[src/rtl/dso_pkg.sv]
// Shared constants and types for the DSO display path.
// Holds the VGA timing, the palette and the snapshot FSM state type.
package dso_pkg;
    localparam int H_VIS = 640;
    localparam int H_TOT = 800;
    localparam int V_VIS = 480;
    localparam int V_TOT = 525;

    localparam logic [2:0] COL_BG    = 3'b000;
    localparam logic [2:0] COL_TRACE = 3'b111;
    localparam logic [2:0] COL_GRID  = 3'b001;

    typedef enum logic {
        S_WAIT_VB,
        S_SNAP
    } snap_state_t;
endpackage

[src/rtl/wave_scale.sv]
// Combinational map from an unsigned ADC code to a screen row.
// Full scale lands on row 0 and code 0 on the bottom visible row.
module wave_scale
    import dso_pkg::*;
#(
    parameter int DW = 12
) (
    input  logic [DW-1:0] sample,
    output logic [10:0]   row
);
    logic [22:0] prod;

    always_comb begin
        prod = 23'(sample) * 23'(V_VIS);
        row  = 11'(V_VIS - 1) - 11'(prod >> DW);
    end
endmodule

[src/rtl/wave_renderer.sv]
// Read side of the DSO sample RAM: per-frame snapshot handshake, per-pixel
// sample fetch and trace/graticule rendering into a registered rgb output.
module wave_renderer
    import dso_pkg::*;
#(
    parameter int AW   = 15,
    parameter int DW   = 12,
    parameter int GRID = 64
) (
    input  logic          CLOCK_50,
    input  logic          reset,
    input  logic          pixel_tick,
    input  logic          video_on,
    input  logic [10:0]   pix_x,
    input  logic [10:0]   pix_y,
    input  logic          hold,
    output logic          snap_req,
    input  logic          snap_ack,
    input  logic [AW-1:0] snap_base,
    output logic [AW-1:0] rd_addr,
    input  logic [DW-1:0] rd_data,
    output logic [2:0]    rgb,
    output logic          stale
);
    localparam int GB = $clog2(GRID);

    snap_state_t   state_reg, state_next;
    logic [AW-1:0] base_reg, base_next;
    logic          snap_req_reg, snap_req_next;
    logic          stale_reg, stale_next;
    logic [AW-1:0] rd_addr_reg;
    logic [10:0]   y_prv_reg, y_cur_reg;
    logic [10:0]   y_nxt;
    logic [10:0]   y_lo, y_hi;
    logic          primed_reg;
    logic [2:0]    rgb_reg, rgb_next;

    logic vblank_start, snap_timeout, prime_addr, prime_data, col_tick;

    // y_nxt is the scaled read-port data itself: with ticks only two clocks
    // apart a registered copy would land on the same edge that consumes it.
    wave_scale #(.DW(DW)) u_scale (
        .sample (rd_data),
        .row    (y_nxt)
    );

    always_comb begin
        vblank_start = pixel_tick && (pix_y == 11'(V_VIS)) && (pix_x == 11'd0);
        snap_timeout = pixel_tick && (pix_y == 11'(V_TOT - 1)) && (pix_x == 11'(H_TOT - 2));
        prime_addr   = pixel_tick && (pix_x == 11'(H_TOT - 2));
        prime_data   = pixel_tick && (pix_x == 11'(H_TOT - 1));
        col_tick     = pixel_tick && (pix_x < 11'(H_VIS));
    end

    always_comb begin
        state_next    = state_reg;
        base_next     = base_reg;
        snap_req_next = snap_req_reg;
        stale_next    = stale_reg;
        case (state_reg)
            S_WAIT_VB: begin
                if (vblank_start && !hold) begin
                    state_next    = S_SNAP;
                    snap_req_next = 1'b1;
                end
            end
            S_SNAP: begin
                if (snap_ack) begin
                    base_next     = snap_base;
                    snap_req_next = 1'b0;
                    stale_next    = 1'b0;
                    state_next    = S_WAIT_VB;
                end else if (snap_timeout) begin
                    snap_req_next = 1'b0;
                    stale_next    = 1'b1;
                    state_next    = S_WAIT_VB;
                end
            end
            default: state_next = S_WAIT_VB;
        endcase
    end

    always_comb begin
        y_lo     = (y_prv_reg < y_cur_reg) ? y_prv_reg : y_cur_reg;
        y_hi     = (y_prv_reg < y_cur_reg) ? y_cur_reg : y_prv_reg;
        rgb_next = COL_BG;
        // Stay black after reset until a line has been primed with real samples.
        if (video_on && primed_reg) begin
            if (pix_y >= y_lo && pix_y <= y_hi) begin
                rgb_next = COL_TRACE;
            end else if (pix_x[GB-1:0] == '0 || pix_y[GB-1:0] == '0) begin
                rgb_next = COL_GRID;
            end
        end
    end

    always_ff @(posedge CLOCK_50) begin
        if (reset) begin
            state_reg    <= S_WAIT_VB;
            base_reg     <= '0;
            snap_req_reg <= 1'b0;
            stale_reg    <= 1'b0;
            rd_addr_reg  <= '0;
            y_prv_reg    <= 11'(V_VIS - 1);
            y_cur_reg    <= 11'(V_VIS - 1);
            primed_reg   <= 1'b0;
            rgb_reg      <= COL_BG;
        end else begin
            state_reg    <= state_next;
            base_reg     <= base_next;
            snap_req_reg <= snap_req_next;
            stale_reg    <= stale_next;
            if (pixel_tick) begin
                rgb_reg <= rgb_next;
            end
            // base_next so an ack coinciding with the priming tick is used at once.
            if (prime_addr) begin
                rd_addr_reg <= base_next;
            end else if (prime_data) begin
                y_prv_reg   <= y_nxt;
                y_cur_reg   <= y_nxt;
                rd_addr_reg <= base_reg + AW'(1);
                primed_reg  <= 1'b1;
            end else if (col_tick) begin
                y_prv_reg   <= y_cur_reg;
                y_cur_reg   <= y_nxt;
                rd_addr_reg <= base_reg + AW'(pix_x) + AW'(2);
            end
        end
    end

    assign snap_req = snap_req_reg;
    assign stale    = stale_reg;
    assign rd_addr  = rd_addr_reg;
    assign rgb      = rgb_reg;
endmodule
[config.mk]
export PLATFORM = ihp-sg13g2
export DESIGN_NAME = wave_renderer
export DESIGN_NICKNAME = d
export VERILOG_FILES = /design/src/rtl/dso_pkg.sv /design/src/rtl/wave_scale.sv /design/src/rtl/wave_renderer.sv
export SDC_FILE = /design/constraint.sdc
export NUM_CORES = 1
export LEC_CHECK = 0
export BUFFER_PORTS_ARGS = -buffer_cell sg13g2_buf_2
export CAP_MARGIN = 5
export CELL_PAD_IN_SITES_DETAIL_PLACEMENT = 0
export CELL_PAD_IN_SITES_GLOBAL_PLACEMENT = 1
export CORE_MARGIN = 25
export CORE_UTILIZATION = 42
export CTS_BUF_LIST = sg13g2_buf_4
export DETAILED_ROUTE_END_ITERATION = 7
export GPL_TIMING_DRIVEN = 0
export PLACE_DENSITY = 0.83
export SYNTH_ARGS = -nofsm -noshare
export SYNTH_HDL_FRONTEND = slang
export SYNTH_SLANG_ARGS = --single-unit
[constraint.sdc]
create_clock -name CLOCK_50 -period 1.9 [get_ports CLOCK_50]
set_input_delay 0.38 -clock CLOCK_50 [delete_from_list [all_inputs] [get_ports CLOCK_50]]
set_output_delay 0.38 -clock CLOCK_50 [all_outputs]
set_load 0.02 [all_outputs]
* Word level (Yosys, flattened, before mapping)
Cells that the tools add are included.
** Word-level totals
- Memories kept :: 0
- Bits in read-only memories :: 0
- Output and inout bits :: 20
- Register bits :: 59
- Logic and storage cells :: 72
- Memory bits (writable) :: 0
- Bits in latches :: 0
- Input bits :: 55
** Cells by class
- Eq/ne operators :: 6
- Multipliers :: 1
- Reduce and logical (&&, ||, !) cells :: 22
- Div/mod/pow operators :: 0
- Bitwise gates (word level) :: 2
- Mux-type cells :: 24
- Order comparisons :: 4
- $add $sub $neg :: 4
- Shift operators :: 0
** Operator list (number)
- 2-to-1 mux 15 bit :: 5
- 2-to-1 mux 11 bit :: 6
- == test 11 x 10 -> 1 bit, second input constant :: 3
- multiplier 12 x 4 -> 16 bit, second input constant :: 1
- adder 15 x 1 -> 15 bit, second input constant :: 1
- adder 15 x 11 -> 15 bit :: 1
- adder 15 x 2 -> 15 bit, second input constant :: 1
- logical NOT 6 bit :: 2
- == test 11 x 9 -> 1 bit, second input constant :: 1
- greater-or-equal comparator 11 bit :: 1
- <= comparator 11 bit :: 1
- logical NOT 11 bit :: 1
- less-than comparator 11 x 10 -> 1 bit, second input constant :: 1
- less-than comparator 11 bit :: 1
- logical AND 1 bit :: 10
- subtractor 9 x 9 -> 10 bit, first input constant :: 1
- 2-to-1 mux 1 bit :: 9
- AND reduction 2 bit :: 4
- 2-to-1 mux 3 bit :: 2
- case mux 1 bit (2 select lines) :: 2
- nonzero test 2 bit :: 2
- inequality test 3 x 2 -> 1 bit, second input constant :: 1
- nonzero test 3 bit :: 1
- inequality test 2 bit, second input constant :: 1
- other kinds (3) :: 4

* Logic depth before layout (Yosys ltp)
Gate-level depths: netlist of the first run.
- Depth after elaboration :: 6
- Gate-level depth with buffers :: 15
- Gate-level depth less buffers :: 11

* Modules after synthesis
From an unflattened synthesis of the first run, not the netlist that was laid out.
** Second synthesis, totals
- Cell total of the unflattened synthesis :: 962
- Area total of the unflattened synthesis :: 11607.5 um^2
** Modules (own cells, without submodules)
- wave_renderer :: instances 1, seq. area each 2841.4 um^2, area an instance 9200.3 um^2, cells each 723
- wave_scale :: instances 1, seq. area each 0.0 um^2, area an instance 2407.2 um^2, cells each 239

* Worst setup path before layout of the first run
No wires, ideal clock.
- Path kind :: input-to-reg
- Start point :: input pix_x[0]
- End point :: register rd_addr_reg[13] (netlist: rd_addr[13])
- Data required time :: 1.779 ns
- Stages :: 14
- Arrival :: 1.849 ns
- Setup time :: 0.121 ns
- Path buffers :: 3
- Setup slack :: -0.070 ns
- Path through :: buf_4 -> nand4_1 -> buf_2 -> or2_1 -> buf_4 -> nor4_1 -> nor2b_1 -> and4_1 -> nor2_1 -> a21oi_2 -> nand2_1 -> xor2_1 -> o21ai_1 -> nor2b_1
** On the way
- Longest elaborated chain between the ends :: 5
- Elaborated cells between the ends (all ways) :: 12
- Classes of those cells :: add/sub: 2; order compare: 1; eq/ne: 2; mux: 3; reduce/logical: 4
** RTL lines
- start: declaration :: line wave_renderer.sv:14 : input logic [10:0] pix_x,
- adder 15 x 11 -> 15 bit :: line wave_renderer.sv:127 : rd_addr_reg <= base_reg + AW'(pix_x) + AW'(2);
- adder 15 x 2 -> 15 bit :: line wave_renderer.sv:127
- 2-to-1 mux 15 bit :: line wave_renderer.sv:124 : end else if (col_tick) begin
- 2-to-1 mux 15 bit :: line wave_renderer.sv:119 : end else if (prime_data) begin
- 2-to-1 mux 15 bit :: line wave_renderer.sv:117 : if (prime_addr) begin
- end signal: assignment :: line wave_renderer.sv:118 : rd_addr_reg <= base_next;
- end signal: assignment :: line wave_renderer.sv:122 : rd_addr_reg <= base_reg + AW'(1);
- end signal: assignment :: line wave_renderer.sv:127
- end: declaration :: line wave_renderer.sv:31 : logic [AW-1:0] rd_addr_reg;
Several ways; a longest one is shown, not always the timed one. The select of a mux whose other input is x is not followed.
A chain may end at the register's enable or synchronous reset.

* Worst setup path in the final report of the first run
- Start point :: input pix_x[1]
- End point :: register rd_addr_reg[12] (netlist: rd_addr[12])
The elaborated chain is that of the path after synthesis.

==> results.sh, run 1 <==
export IMPL_grt_antenna_before_repair=0
export IMPL_whs_ps=296.2
export IMPL_drv_fanout=0
export IMPL_worst_pin_slew_ps=270.1
export IMPL_clk_pin_slew_worst_paths_ps=60
export IMPL_worst_path_largest_cell_delay_ps=150
export IMPL_num_rows=41
export IMPL_clock_power_share_pct=15.3
export IMPL_crit_chain="buf_4, buf_2, nand4_1, buf_2, or2_1, buf_8, o21ai_1, buf_1, a22oi_1, o21ai_1, buf_2, o21ai_1, a21oi_2, buf_1, xnor2_1, a21oi_1, a21o_1"
export IMPL_final_nets=1178
export IMPL_hold_buffers=0
export IMPL_yosysWarnings=1
export IMPL_first_pass_iters=4
export IMPL_die_h_um=208.8
export IMPL_synthCells=886
export IMPL_startpoint_type="primary input"
export IMPL_comb_power_share_pct=31.0
export IMPL_relSlewSlack_pct=89.23
export IMPL_vias_per_cell=6.004
export IMPL_p_leak_nw=759.4
export IMPL_layout_setup_ws_ps=-74.92
export IMPL_rr_startpoint="base_reg[1]$_SDFF_PP0_"
export IMPL_drv_slew=0
export IMPL_seqPwrFrac_pct=53.6
export IMPL_clock_sinks=55
export IMPL_setup_viol=6
export IMPL_synth_distinct_cells=34
export IMPL_synth_top_flop_cell="dfrbpq_1"
export IMPL_die_area_um2=43590
export IMPL_ys_seq_area_share_pct=25.45
export IMPL_core_um2=24470
export IMPL_finalHoldViolations=0
export IMPL_r2r_end="rd_addr[12]$_SDFFE_PP0P_"
export IMPL_r2r_slack_ps=-50
export IMPL_netlist_area_um2=10590
export IMPL_final_period_utilization_pct=103.9
export IMPL_crit_slowest_cell="o21ai_1"
export IMPL_cts_root_buf="buf_4"
export IMPL_cp_data_arrival_time_ps=2120
export IMPL_ir_drop_v=0.004187
export IMPL_fin_skew_ps=7.871
export IMPL_critPathCapture="rd_addr[12]$_SDFFE_PP0P_"
export IMPL_startpoint="pix_x[1]"
export IMPL_min_path_type="in -> reg"
export IMPL_dp_final_hpwl_mm=21.32
export IMPL_wirelength_mm=27.80
export IMPL_cts_tree="done"
export IMPL_cts_buffers=9
export IMPL_gp_congestion=0.5035
export IMPL_synthTopCellsByCount="nand2_1, a21oi_1, o21ai_1"
export IMPL_ff2ff_path_depth=16
export IMPL_violations="setup timing"
export IMPL_grt_pass1_wl_mm=41.48
export IMPL_cp_max_fo=8
export IMPL_endpoint_kind="register"
export IMPL_yosys_top_cells_area="dfrbpq_1, a21oi_1, o21ai_1"
export IMPL_powerDensity_nw_per_um2=223.1
export IMPL_synthToLayoutAreaGrowth_pct=25.19
export IMPL_cap_violations=0
export IMPL_num_vias=6736
export IMPL_grt_usage_pct=8.169
export IMPL_drtIter0Drc=389
export IMPL_max_freq_mhz=506.3
export IMPL_power_mw=2.957
export IMPL_cts_htree_levels=3
export IMPL_power_share_switching_pct=25.96
export IMPL_yosysTopAreaCell="dfrbpq_1"
export IMPL_syn_area_per_cell_um2=11.95
export IMPL_die_w_um=208.8
export IMPL_synth_top_area_share_pct=25.45
export IMPL_cp_data_required_time_ps=2040
export IMPL_routedWlPerCell_um=24.78
export IMPL_grt_overflow=0
export IMPL_rsz0062_at_grt="true"
export IMPL_min_period_ps=1975
export IMPL_ys_seq_elements=55
export IMPL_p_int_mw=2.189
export IMPL_p_switching_mw=0.7678
export IMPL_io_buffers=52
export IMPL_grt_pass1_vias=6541
export IMPL_status="complete, but fails checks"
export IMPL_drc_errors=0
export IMPL_drive_gt1_share_pct=14.88
export IMPL_ios=75
export IMPL_start_util_pct=43.26
export IMPL_clk_path_buf_depth=2
export IMPL_taps=0
export IMPL_antenna_left=0
export IMPL_synth_most_common_cell="nand2_1"
export IMPL_diodes=0
export IMPL_path_class="in -> reg"
export IMPL_grt_max_degree=9
export IMPL_clk_latency_ps=260
==> repair_timing <==
item / 4_1_cts / 5_1_grt
setup buffers: 45 / 47
pin swaps: 35 / 60
cloned: 0 / 0
gates resized for setup: 52 / 79
setup endpoints to repair: 23 / 26
==> cell type report <==
| cell class | instances | area, um^2 |
|---|---|---|
| clock buffers | 9 | 130.6 |
| inverters | 43 | 235.9 |
| tie cells | 55 | 399.2 |
| clock inverters | 1 | 5.443 |
| flip-flops and latches | 55 | 2720 |
| repair buffers | 186 | 1853 |
| multi-input cells | 697 | 7022 |
| fillers | 1499 | 11220 |
| plain buffers | 76 | 890.9 |
==> cell usage in the layout, fill, tap and decap left out, drive strengths merged, types with 10 or more instances in the layout <==
cell,synthesis,routed
and2,27,27
buf,90,271
a21oi,100,100
nor3,23,23
inv,43,44
xnor2,33,33
nor2,71,71
nand3b,10,10
nor4,16,16
nand3,22,22
a21o,16,16
tiehi,1,55
or2,10,10
a221oi,33,33
nand4,10,10
dfrbpq,55,55
mux2,15,15
nand2b,38,38
o21ai,93,93
xor2,12,12
nand2,106,106
a22oi,17,17
nor2b,29,29
==> worst max-delay path, delay by kind of cell <==
family	cells	cell delay (ps)
AOI/OAI and AO/OA	7	700
xor gates and xnor gates	1	90
buffers and inverters	7	730
and+or+nand+nor	2	250
==> per-stage QoR <==
| stage | worst slack, ps | setup TNS, ps | instances | util (%) | area (um^2) |
|---|---|---|---|---|---|
| finish | -74.92 | -229.6 | 1122 | 54.16 | 13260 |
| global route | -170.9 | -1562 | 1122 | 54.16 | 13260 |
| CTS | -93.97 | -175.9 | 1086 | 51.23 | 12540 |
| detailed placement | -508.0 | -10050 | 1036 | 48.27 | 11810 |
| global placement | -309.4 | -4790 | 992 | 46.96 | 11490 |
| floorplan | -5.607 | -5.607 | 940 | - | 11020 |
==> worst min path at each step <==
stage | endpoint | cells after the start | from
2_1_floorplan | primed_reg$_SDFFE_PP0P_ | 2 | primed_reg$_SDFFE_PP0P_
3_3_place_gp | stale$_SDFFE_PP0P_ | 2 | stale$_SDFFE_PP0P_
3_5_place_dp | rd_addr[0]$_SDFFE_PP0P_ | 2 | rd_addr[0]$_SDFFE_PP0P_
4_1_cts | base_reg[2]$_SDFF_PP0_ | 3 | snap_base[2]
5_1_grt | base_reg[0]$_SDFF_PP0_ | 3 | snap_base[0]
6_report | base_reg[6]$_SDFF_PP0_ | 3 | snap_base[6]
==> kinds of logic after synthesis <==
group / share of synthesized area [%]
other: 0.06854
buffers and inverters: 9.716
xor gates and xnor gates: 6.169
muxes: 2.570
and+or+nand+nor: 31.15
AOI/OAI and AO/OA: 24.88
DFF: 25.45
==> power groups by stage <==
stage                     combinational, mW  sequential, mW  clock (mW)
after floorplan                       0.549            1.60           0
after global placement                0.719            1.60           0
after detailed placement              0.739            1.60           0
after CTS                             0.858            1.58       0.467
after global routing                   1.01            1.59       0.510
final                                 0.918            1.59       0.453
==> per-layer routing <==
layer	wire [um]	up-vias	global-route usage, %
Metal1	-	3517	-
Metal2	13740	3044	18.92
Metal3	13100	172	14.09
Metal4	936	3	0.1742
Metal5	21	-	0
Power figures use the tool's default switching activity.
==> run 2, diff against run 1 <==
--- a/config.mk
+++ b/config.mk
@@ -10,11 +10,11 @@
 export CELL_PAD_IN_SITES_DETAIL_PLACEMENT = 0
 export CELL_PAD_IN_SITES_GLOBAL_PLACEMENT = 1
 export CORE_MARGIN = 25
-export CORE_UTILIZATION = 42
+export CORE_UTILIZATION = 50
 export CTS_BUF_LIST = sg13g2_buf_4
 export DETAILED_ROUTE_END_ITERATION = 7
 export GPL_TIMING_DRIVEN = 0
-export PLACE_DENSITY = 0.83
+export PLACE_DENSITY = 0.92
 export SYNTH_ARGS = -nofsm -noshare
 export SYNTH_HDL_FRONTEND = slang
 export SYNTH_SLANG_ARGS = --single-unit
==> constraint.sdc (replaced) <==
create_clock -name CLOCK_50 -period 2.5 [get_ports CLOCK_50]
set_input_delay 0.5 -clock CLOCK_50 [delete_from_list [all_inputs] [get_ports CLOCK_50]]
set_output_delay 0.5 -clock CLOCK_50 [all_outputs]
set_load 0.02 [all_outputs]
==> run 2 against run 1 <==
Against the previous run:
- the flow now finishes without violations
- count of clock-buffer cells in the layout unchanged
- clock skew up 1.5 ps
- wire length down 11%
- sequential power down 25%
- sequential share of layout area up 2.1 points
- die area down 12%
- register-to-register slack better by 280 ps
- largest cell class unchanged
==> results.sh, run 2 (synthesized netlist as in run 1, its figures left out) <==
export IMPL_min_period_ps=2300
export IMPL_min_path_type="reg -> reg"
export IMPL_finalInstanceArea_um2=11920
export IMPL_wl_metal3_mm=12.33
export IMPL_final_nets=1104
export IMPL_wl_metal2_mm=11.91
export IMPL_grt_pass1_wl_mm=39.61
export IMPL_io_buffers=52
export IMPL_setup_viol=0
export IMPL_final_period_utilization_pct=92.00
export IMPL_grt_pass1_vias=6387
export IMPL_dp_final_hpwl_mm=20.48
export IMPL_clock_sinks=55
export IMPL_startpoint="pix_x[0]"
export IMPL_r2r_slack_ps=230
export IMPL_cts_htree_levels=3
export IMPL_ff2ff_path_depth=16
export IMPL_grt_max_degree=9
export IMPL_r2r_end="rgb[1]$_SDFFE_PP0P_"
export IMPL_critPathCapture="rd_addr[13]$_SDFFE_PP0P_"
export IMPL_worst_pin_slew_ps=359.1
export IMPL_rr_startpoint="y_cur_reg[5]$_SDFFE_PP0P_"
export IMPL_num_vias=6356
export IMPL_startpoint_type="primary input"
export IMPL_relSlewSlack_pct=85.68
export IMPL_holdPathStages=2
export IMPL_fin_skew_ps=9.415
export IMPL_ios=75
export IMPL_finalHoldViolations=0
export IMPL_grt_usage_pct=8.630
export IMPL_rsz0062_at_grt="false"
export IMPL_power_mw=2.100
export IMPL_die_area_um2=38230
export IMPL_hold_buffers=0
export IMPL_cts_tree="done"
export IMPL_num_rows=38
export IMPL_endpoint_kind="register"
export IMPL_layout_commonest_cell="buf_1"
export IMPL_grt_overflow=0
export IMPL_wl_metal4_um=580
export IMPL_die_h_um=195.5
export IMPL_cp_data_arrival_time_ps=2420
export IMPL_final_cell_mix="buf_1, nand2_1, a21oi_1, o21ai_1, nor2_1"
export IMPL_cts_buffers=9
export IMPL_drv_fanout=0
export IMPL_core_um2=20820
export IMPL_cts_root_buf="buf_4"
export IMPL_synthToLayoutAreaGrowth_pct=12.61
export IMPL_gp_congestion=0.5234
export IMPL_drtIter0Drc=354
export IMPL_start_util_pct=50.85
export IMPL_postPlaceCellArea_um2=11770
export IMPL_powerDensity_nw_per_um2=176.1
export IMPL_taps=0
export IMPL_clk_latency_ps=250
export IMPL_path_class="in -> reg"
export IMPL_clk_pin_slew_worst_paths_ps=50
export IMPL_die_w_um=195.5
export IMPL_cap_violations=0
export IMPL_grt_antenna_before_repair=0
export IMPL_wirelength_mm=24.82
export IMPL_antenna_left=0
export IMPL_whs_ps=296.2
export IMPL_drc_errors=0
export IMPL_ir_drop_v=0.003410
export IMPL_clk_path_buf_depth=2
export IMPL_status="finished, final reports clean"
export IMPL_p_leak_nw=587.6
export IMPL_cp_max_fo=8
export IMPL_diodes=0
export IMPL_drive_gt1_share_pct=9.256
export IMPL_max_freq_mhz=434.8
export IMPL_n_fill_cell=1294
export IMPL_cp_data_required_time_ps=2620
export IMPL_drv_slew=0
export IMPL_vias_per_cell=6.065
export IMPL_routedWlPerCell_um=23.68
export IMPL_first_pass_iters=5
run 2: cell count changes in the layout (fill, tap and decap cells not counted), moves of 5 or more:
cell,delta
nor2b_1,+6
dfrbpq_2,-14
a21oi_1,+6
a21oi_2,-6
buf_8,-15
nor2b_2,-6
buf_1,-52
nor2_2,-5
buf_16,-10
nor2_1,+5
dfrbpq_1,+14
run 2: area by class of cell:
type	instances	area, um^2	area share [%]
Multi-Input combinational cell	697	6858	57.52
Sequential cell	55	2694	22.60
Timing Repair Buffer	98	807.4	6.771
Buffer	90	794.7	6.665
Tie cell	55	399.2	3.348
Inverter	43	234.1	1.963
Clock buffer	9	130.6	1.096
Clock inverter	1	5.443	0.04565
run 2: timing repair:
| item | in CTS | in global routing |
|---|---|---|
| resized for setup | 0 | 1 |
| endpoints found under the setup margin | 0 | 5 |
| setup buffers | 0 | 2 |
run 2: power breakdown:
part	switching (mW)	internal [mW]	total, mW
logic	0.322	0.245	0.567
registers	0.0103	1.19	1.20
clock network	0.201	0.134	0.336
total	0.533	1.57	2.10
run 2: worst min path at each step:
stage,from,to,slack (ps)
6_report,rd_addr[0]$_SDFFE_PP0P_,rd_addr[0]$_SDFFE_PP0P_,300
5_1_grt,rd_addr[0]$_SDFFE_PP0P_,rd_addr[0]$_SDFFE_PP0P_,320
4_1_cts,rd_addr[0]$_SDFFE_PP0P_,rd_addr[0]$_SDFFE_PP0P_,300
3_5_place_dp,rd_addr[0]$_SDFFE_PP0P_,rd_addr[0]$_SDFFE_PP0P_,280
3_3_place_gp,stale$_SDFFE_PP0P_,stale$_SDFFE_PP0P_,280
2_1_floorplan,primed_reg$_SDFFE_PP0P_,primed_reg$_SDFFE_PP0P_,280
run 2: critical path, cell delays in order:
cell and delay (ps):
buf_4 70, buf_1 180, nand4_1 150, buf_2 130
or2_1 120, buf_4 90, nor4_1 190, nor2b_1 240
and4_1 220, nor2_1 50, a21oi_2 110, nand2_1 90
xor2_1 100, o21ai_1 90, nor2b_1 100
run 2: routing by layer:
| metal | GRT usage, % | vias up | share of wire [%] |
|---|---|---|---|
| Metal1 | - | 3366 | - |
| Metal5 | 0 | - | 0 |
| Metal2 | 19.55 | 2875 | 48 |
| Metal4 | 0 | 0 | 2.3 |
| Metal3 | 15.35 | 115 | 50 |
run 2: per-stage QoR:
step	utilization, %	TNS [ps]	cells	worst slack (ps)
finish	57.27	0	1048	199.9
global route	57.27	0	1048	38.74
CTS	57.19	0	1046	179.9
detailed placement	56.54	-35.18	1036	-16.22
global placement	55.00	0	992	185.1
floorplan	-	0	940	410.0
==> run 3, diff against run 2 <==
--- a/config.mk
+++ b/config.mk
@@ -10,11 +10,11 @@
 export CELL_PAD_IN_SITES_DETAIL_PLACEMENT = 0
 export CELL_PAD_IN_SITES_GLOBAL_PLACEMENT = 1
 export CORE_MARGIN = 25
-export CORE_UTILIZATION = 50
+export CORE_UTILIZATION = 42
 export CTS_BUF_LIST = sg13g2_buf_4
 export DETAILED_ROUTE_END_ITERATION = 7
 export GPL_TIMING_DRIVEN = 0
-export PLACE_DENSITY = 0.92
+export PLACE_DENSITY = 0.83
 export SYNTH_ARGS = -nofsm -noshare
 export SYNTH_HDL_FRONTEND = slang
 export SYNTH_SLANG_ARGS = --single-unit
==> constraint.sdc (replaced) <==
create_clock -name CLOCK_50 -period 2 [get_ports CLOCK_50]
set_input_delay 0.4 -clock CLOCK_50 [delete_from_list [all_inputs] [get_ports CLOCK_50]]
set_output_delay 0.4 -clock CLOCK_50 [all_outputs]
set_load 0.02 [all_outputs]
==> run 3 against run 2 <==
Against the previous run:
- the run now ends with setup timing unresolved
- worst setup slack lost 200 ps
- cell count grew 3.4%
- hold slack gained 7.9 ps
- sequential power grew 25%
- critical endpoint is now rgb[1]$_SDFFE_PP0P_
- highest routed layer unchanged
==> results.sh, run 3 (synthesized netlist as in run 1, its figures left out) <==
export IMPL_status="complete, but fails checks"
export IMPL_violations="setup timing"
export IMPL_drive_gt1_share_pct=13.75
export IMPL_antenna_left=0
export IMPL_grt_overflow=0
export IMPL_worst_pin_slew_ps=290.9
export IMPL_num_vias=6523
export IMPL_first_pass_iters=5
export IMPL_drc_errors=0
export IMPL_die_h_um=208.8
export IMPL_cts_root_buf="buf_4"
export IMPL_min_path_type="reg -> reg"
export IMPL_wirelength_mm=26.61
export IMPL_path_class="reg -> reg"
export IMPL_taps=0
export IMPL_final_period_utilization_pct=100.2
export IMPL_clock_sinks=55
export IMPL_cts_htree_levels=3
export IMPL_clk_pin_slew_worst_paths_ps=50
export IMPL_whs_ps=304.1
export IMPL_finalHoldViolations=0
export IMPL_min_period_ps=2004
export IMPL_drv_fanout=0
export IMPL_grt_antenna_before_repair=0
export IMPL_setup_viol=1
export IMPL_num_rows=41
export IMPL_gp_congestion=0.4947
export IMPL_cp_max_fo=7
export IMPL_relSlewSlack_pct=88.40
export IMPL_synthToLayoutAreaGrowth_pct=19.09
export IMPL_final_nets=1140
export IMPL_endpoint_kind="register"
export IMPL_dpl_worst_slack_ps=-420.2
export IMPL_grt_usage_pct=7.948
export IMPL_cp_data_required_time_ps=2120
export IMPL_routedWlPerCell_um=24.55
export IMPL_cp_data_arrival_time_ps=2120
export IMPL_grt_pass1_wl_mm=40.24
export IMPL_hold_buffers=0
export IMPL_io_buffers=52
export IMPL_cts_buffers=9
export IMPL_p_leak_nw=782.9
export IMPL_powerDensity_nw_per_um2=218.6
export IMPL_grt_pass1_vias=6409
export IMPL_max_freq_mhz=499.0
export IMPL_drtIter0Drc=375
export IMPL_dp_final_hpwl_mm=21.15
export IMPL_grt_max_degree=9
export IMPL_final_cell_mix="buf_1, nand2_1, o21ai_1, a21oi_1, buf_2"
export IMPL_ir_drop_v=0.003115
export IMPL_clk_path_buf_depth=2
export IMPL_startpoint_type="register"
export IMPL_ios=75
export IMPL_layout_setup_ws_ps=-4.017
export IMPL_cts_tree="done"
export IMPL_die_area_um2=43590
export IMPL_diodes=0
export IMPL_drv_slew=0
export IMPL_tns_ps=-4.017
export IMPL_rsz0062_at_grt="true"
export IMPL_clk_latency_ps=250
export IMPL_core_um2=24470
export IMPL_cap_violations=0
export IMPL_fin_skew_ps=15.32
export IMPL_die_w_um=208.8
export IMPL_layout_commonest_cell="buf_1"
export IMPL_vias_per_cell=6.018
export IMPL_start_util_pct=43.26
## run 3: cell count changes in the layout (fill, tap and decap cells not counted), moves of 4 or more
cell	delta
nor2_1	-4
buf_8	+11
nor2_2	+4
dfrbpq_2	+5
a21oi_1	-6
nand2_2	+4
buf_1	+13
nand2_1	-4
a21oi_2	+6
dfrbpq_1	-5
buf_2	+7
## run 3: per-stage QoR
step                utilization (%)  area (um^2)  power [mW]  std cells
floorplan                         -        10980       2.041        940
global placement              46.79        11450       2.198        992
detailed placement            48.10        11770       2.220       1036
CTS                           49.57        12130       2.682       1063
global route                  51.52        12610       2.885       1084
finish                        51.52        12610       2.756       1084
## run 3: final cells by class
type / instances / area (um^2)
Multi-Input combinational cell: 697 / 6982
Fill cell: 1566 / 11860
Clock inverter: 1 / 5.443
Tie cell: 55 / 399.2
Sequential cell: 55 / 2703
Timing Repair Buffer: 139 / 1315
Buffer: 85 / 838.3
Inverter: 43 / 235.9
Clock buffer: 9 / 130.6
## run 3: final timing paths
kind | startpoint | to | slack (ps) | depth (start not counted)
worst max-delay path | y_cur_reg[6]$_SDFFE_PP1P_ | rgb[1]$_SDFFE_PP0P_ | -4 | 16
worst min-delay path | rd_addr[0]$_SDFFE_PP0P_ | rd_addr[0]$_SDFFE_PP0P_ | 300 | 2
worst max register to register | y_cur_reg[6]$_SDFFE_PP1P_ | rgb[1]$_SDFFE_PP0P_ | -4 | 16
worst min register to register | rd_addr[0]$_SDFFE_PP0P_ | rd_addr[0]$_SDFFE_PP0P_ | 300 | 2
## run 3: critical path: stages, from the launching register on
cell and delay [ps]:
dfrbpq_1 190, buf_8 80, nand2b_1 100, a221oi_1 140, a21o_1 150, buf_8 80
a21oi_2 50, and2_1 100, buf_8 80, buf_16 70, buf_16 70, mux2_1 120
a221oi_1 170, nand2b_1 110, a221oi_1 80, or4_1 200, o21ai_1 90
## run 3: per-layer routing
| metal | global-route usage (%) | wire (um) | up-vias |
|---|---|---|---|
| Metal5 | 0 | 0 | - |
| Metal1 | - | - | 3437 |
| Metal2 | 18.30 | 13200 | 2962 |
| Metal3 | 13.92 | 12780 | 124 |
| Metal4 | 0 | 625 | 0 |
## run 3: repair_timing
action | 4_1_cts | 5_1_grt
resized for setup | 22 | 58
endpoints found under the setup margin | 18 | 23
setup buffers | 19 | 24
pin swaps | 16 | 36
## run 3: power breakdown
group | switching [mW] | internal [mW]
registers | 0.0154 | 1.48
logic | 0.433 | 0.396
clock network | 0.258 | 0.168
total | 0.707 | 2.05
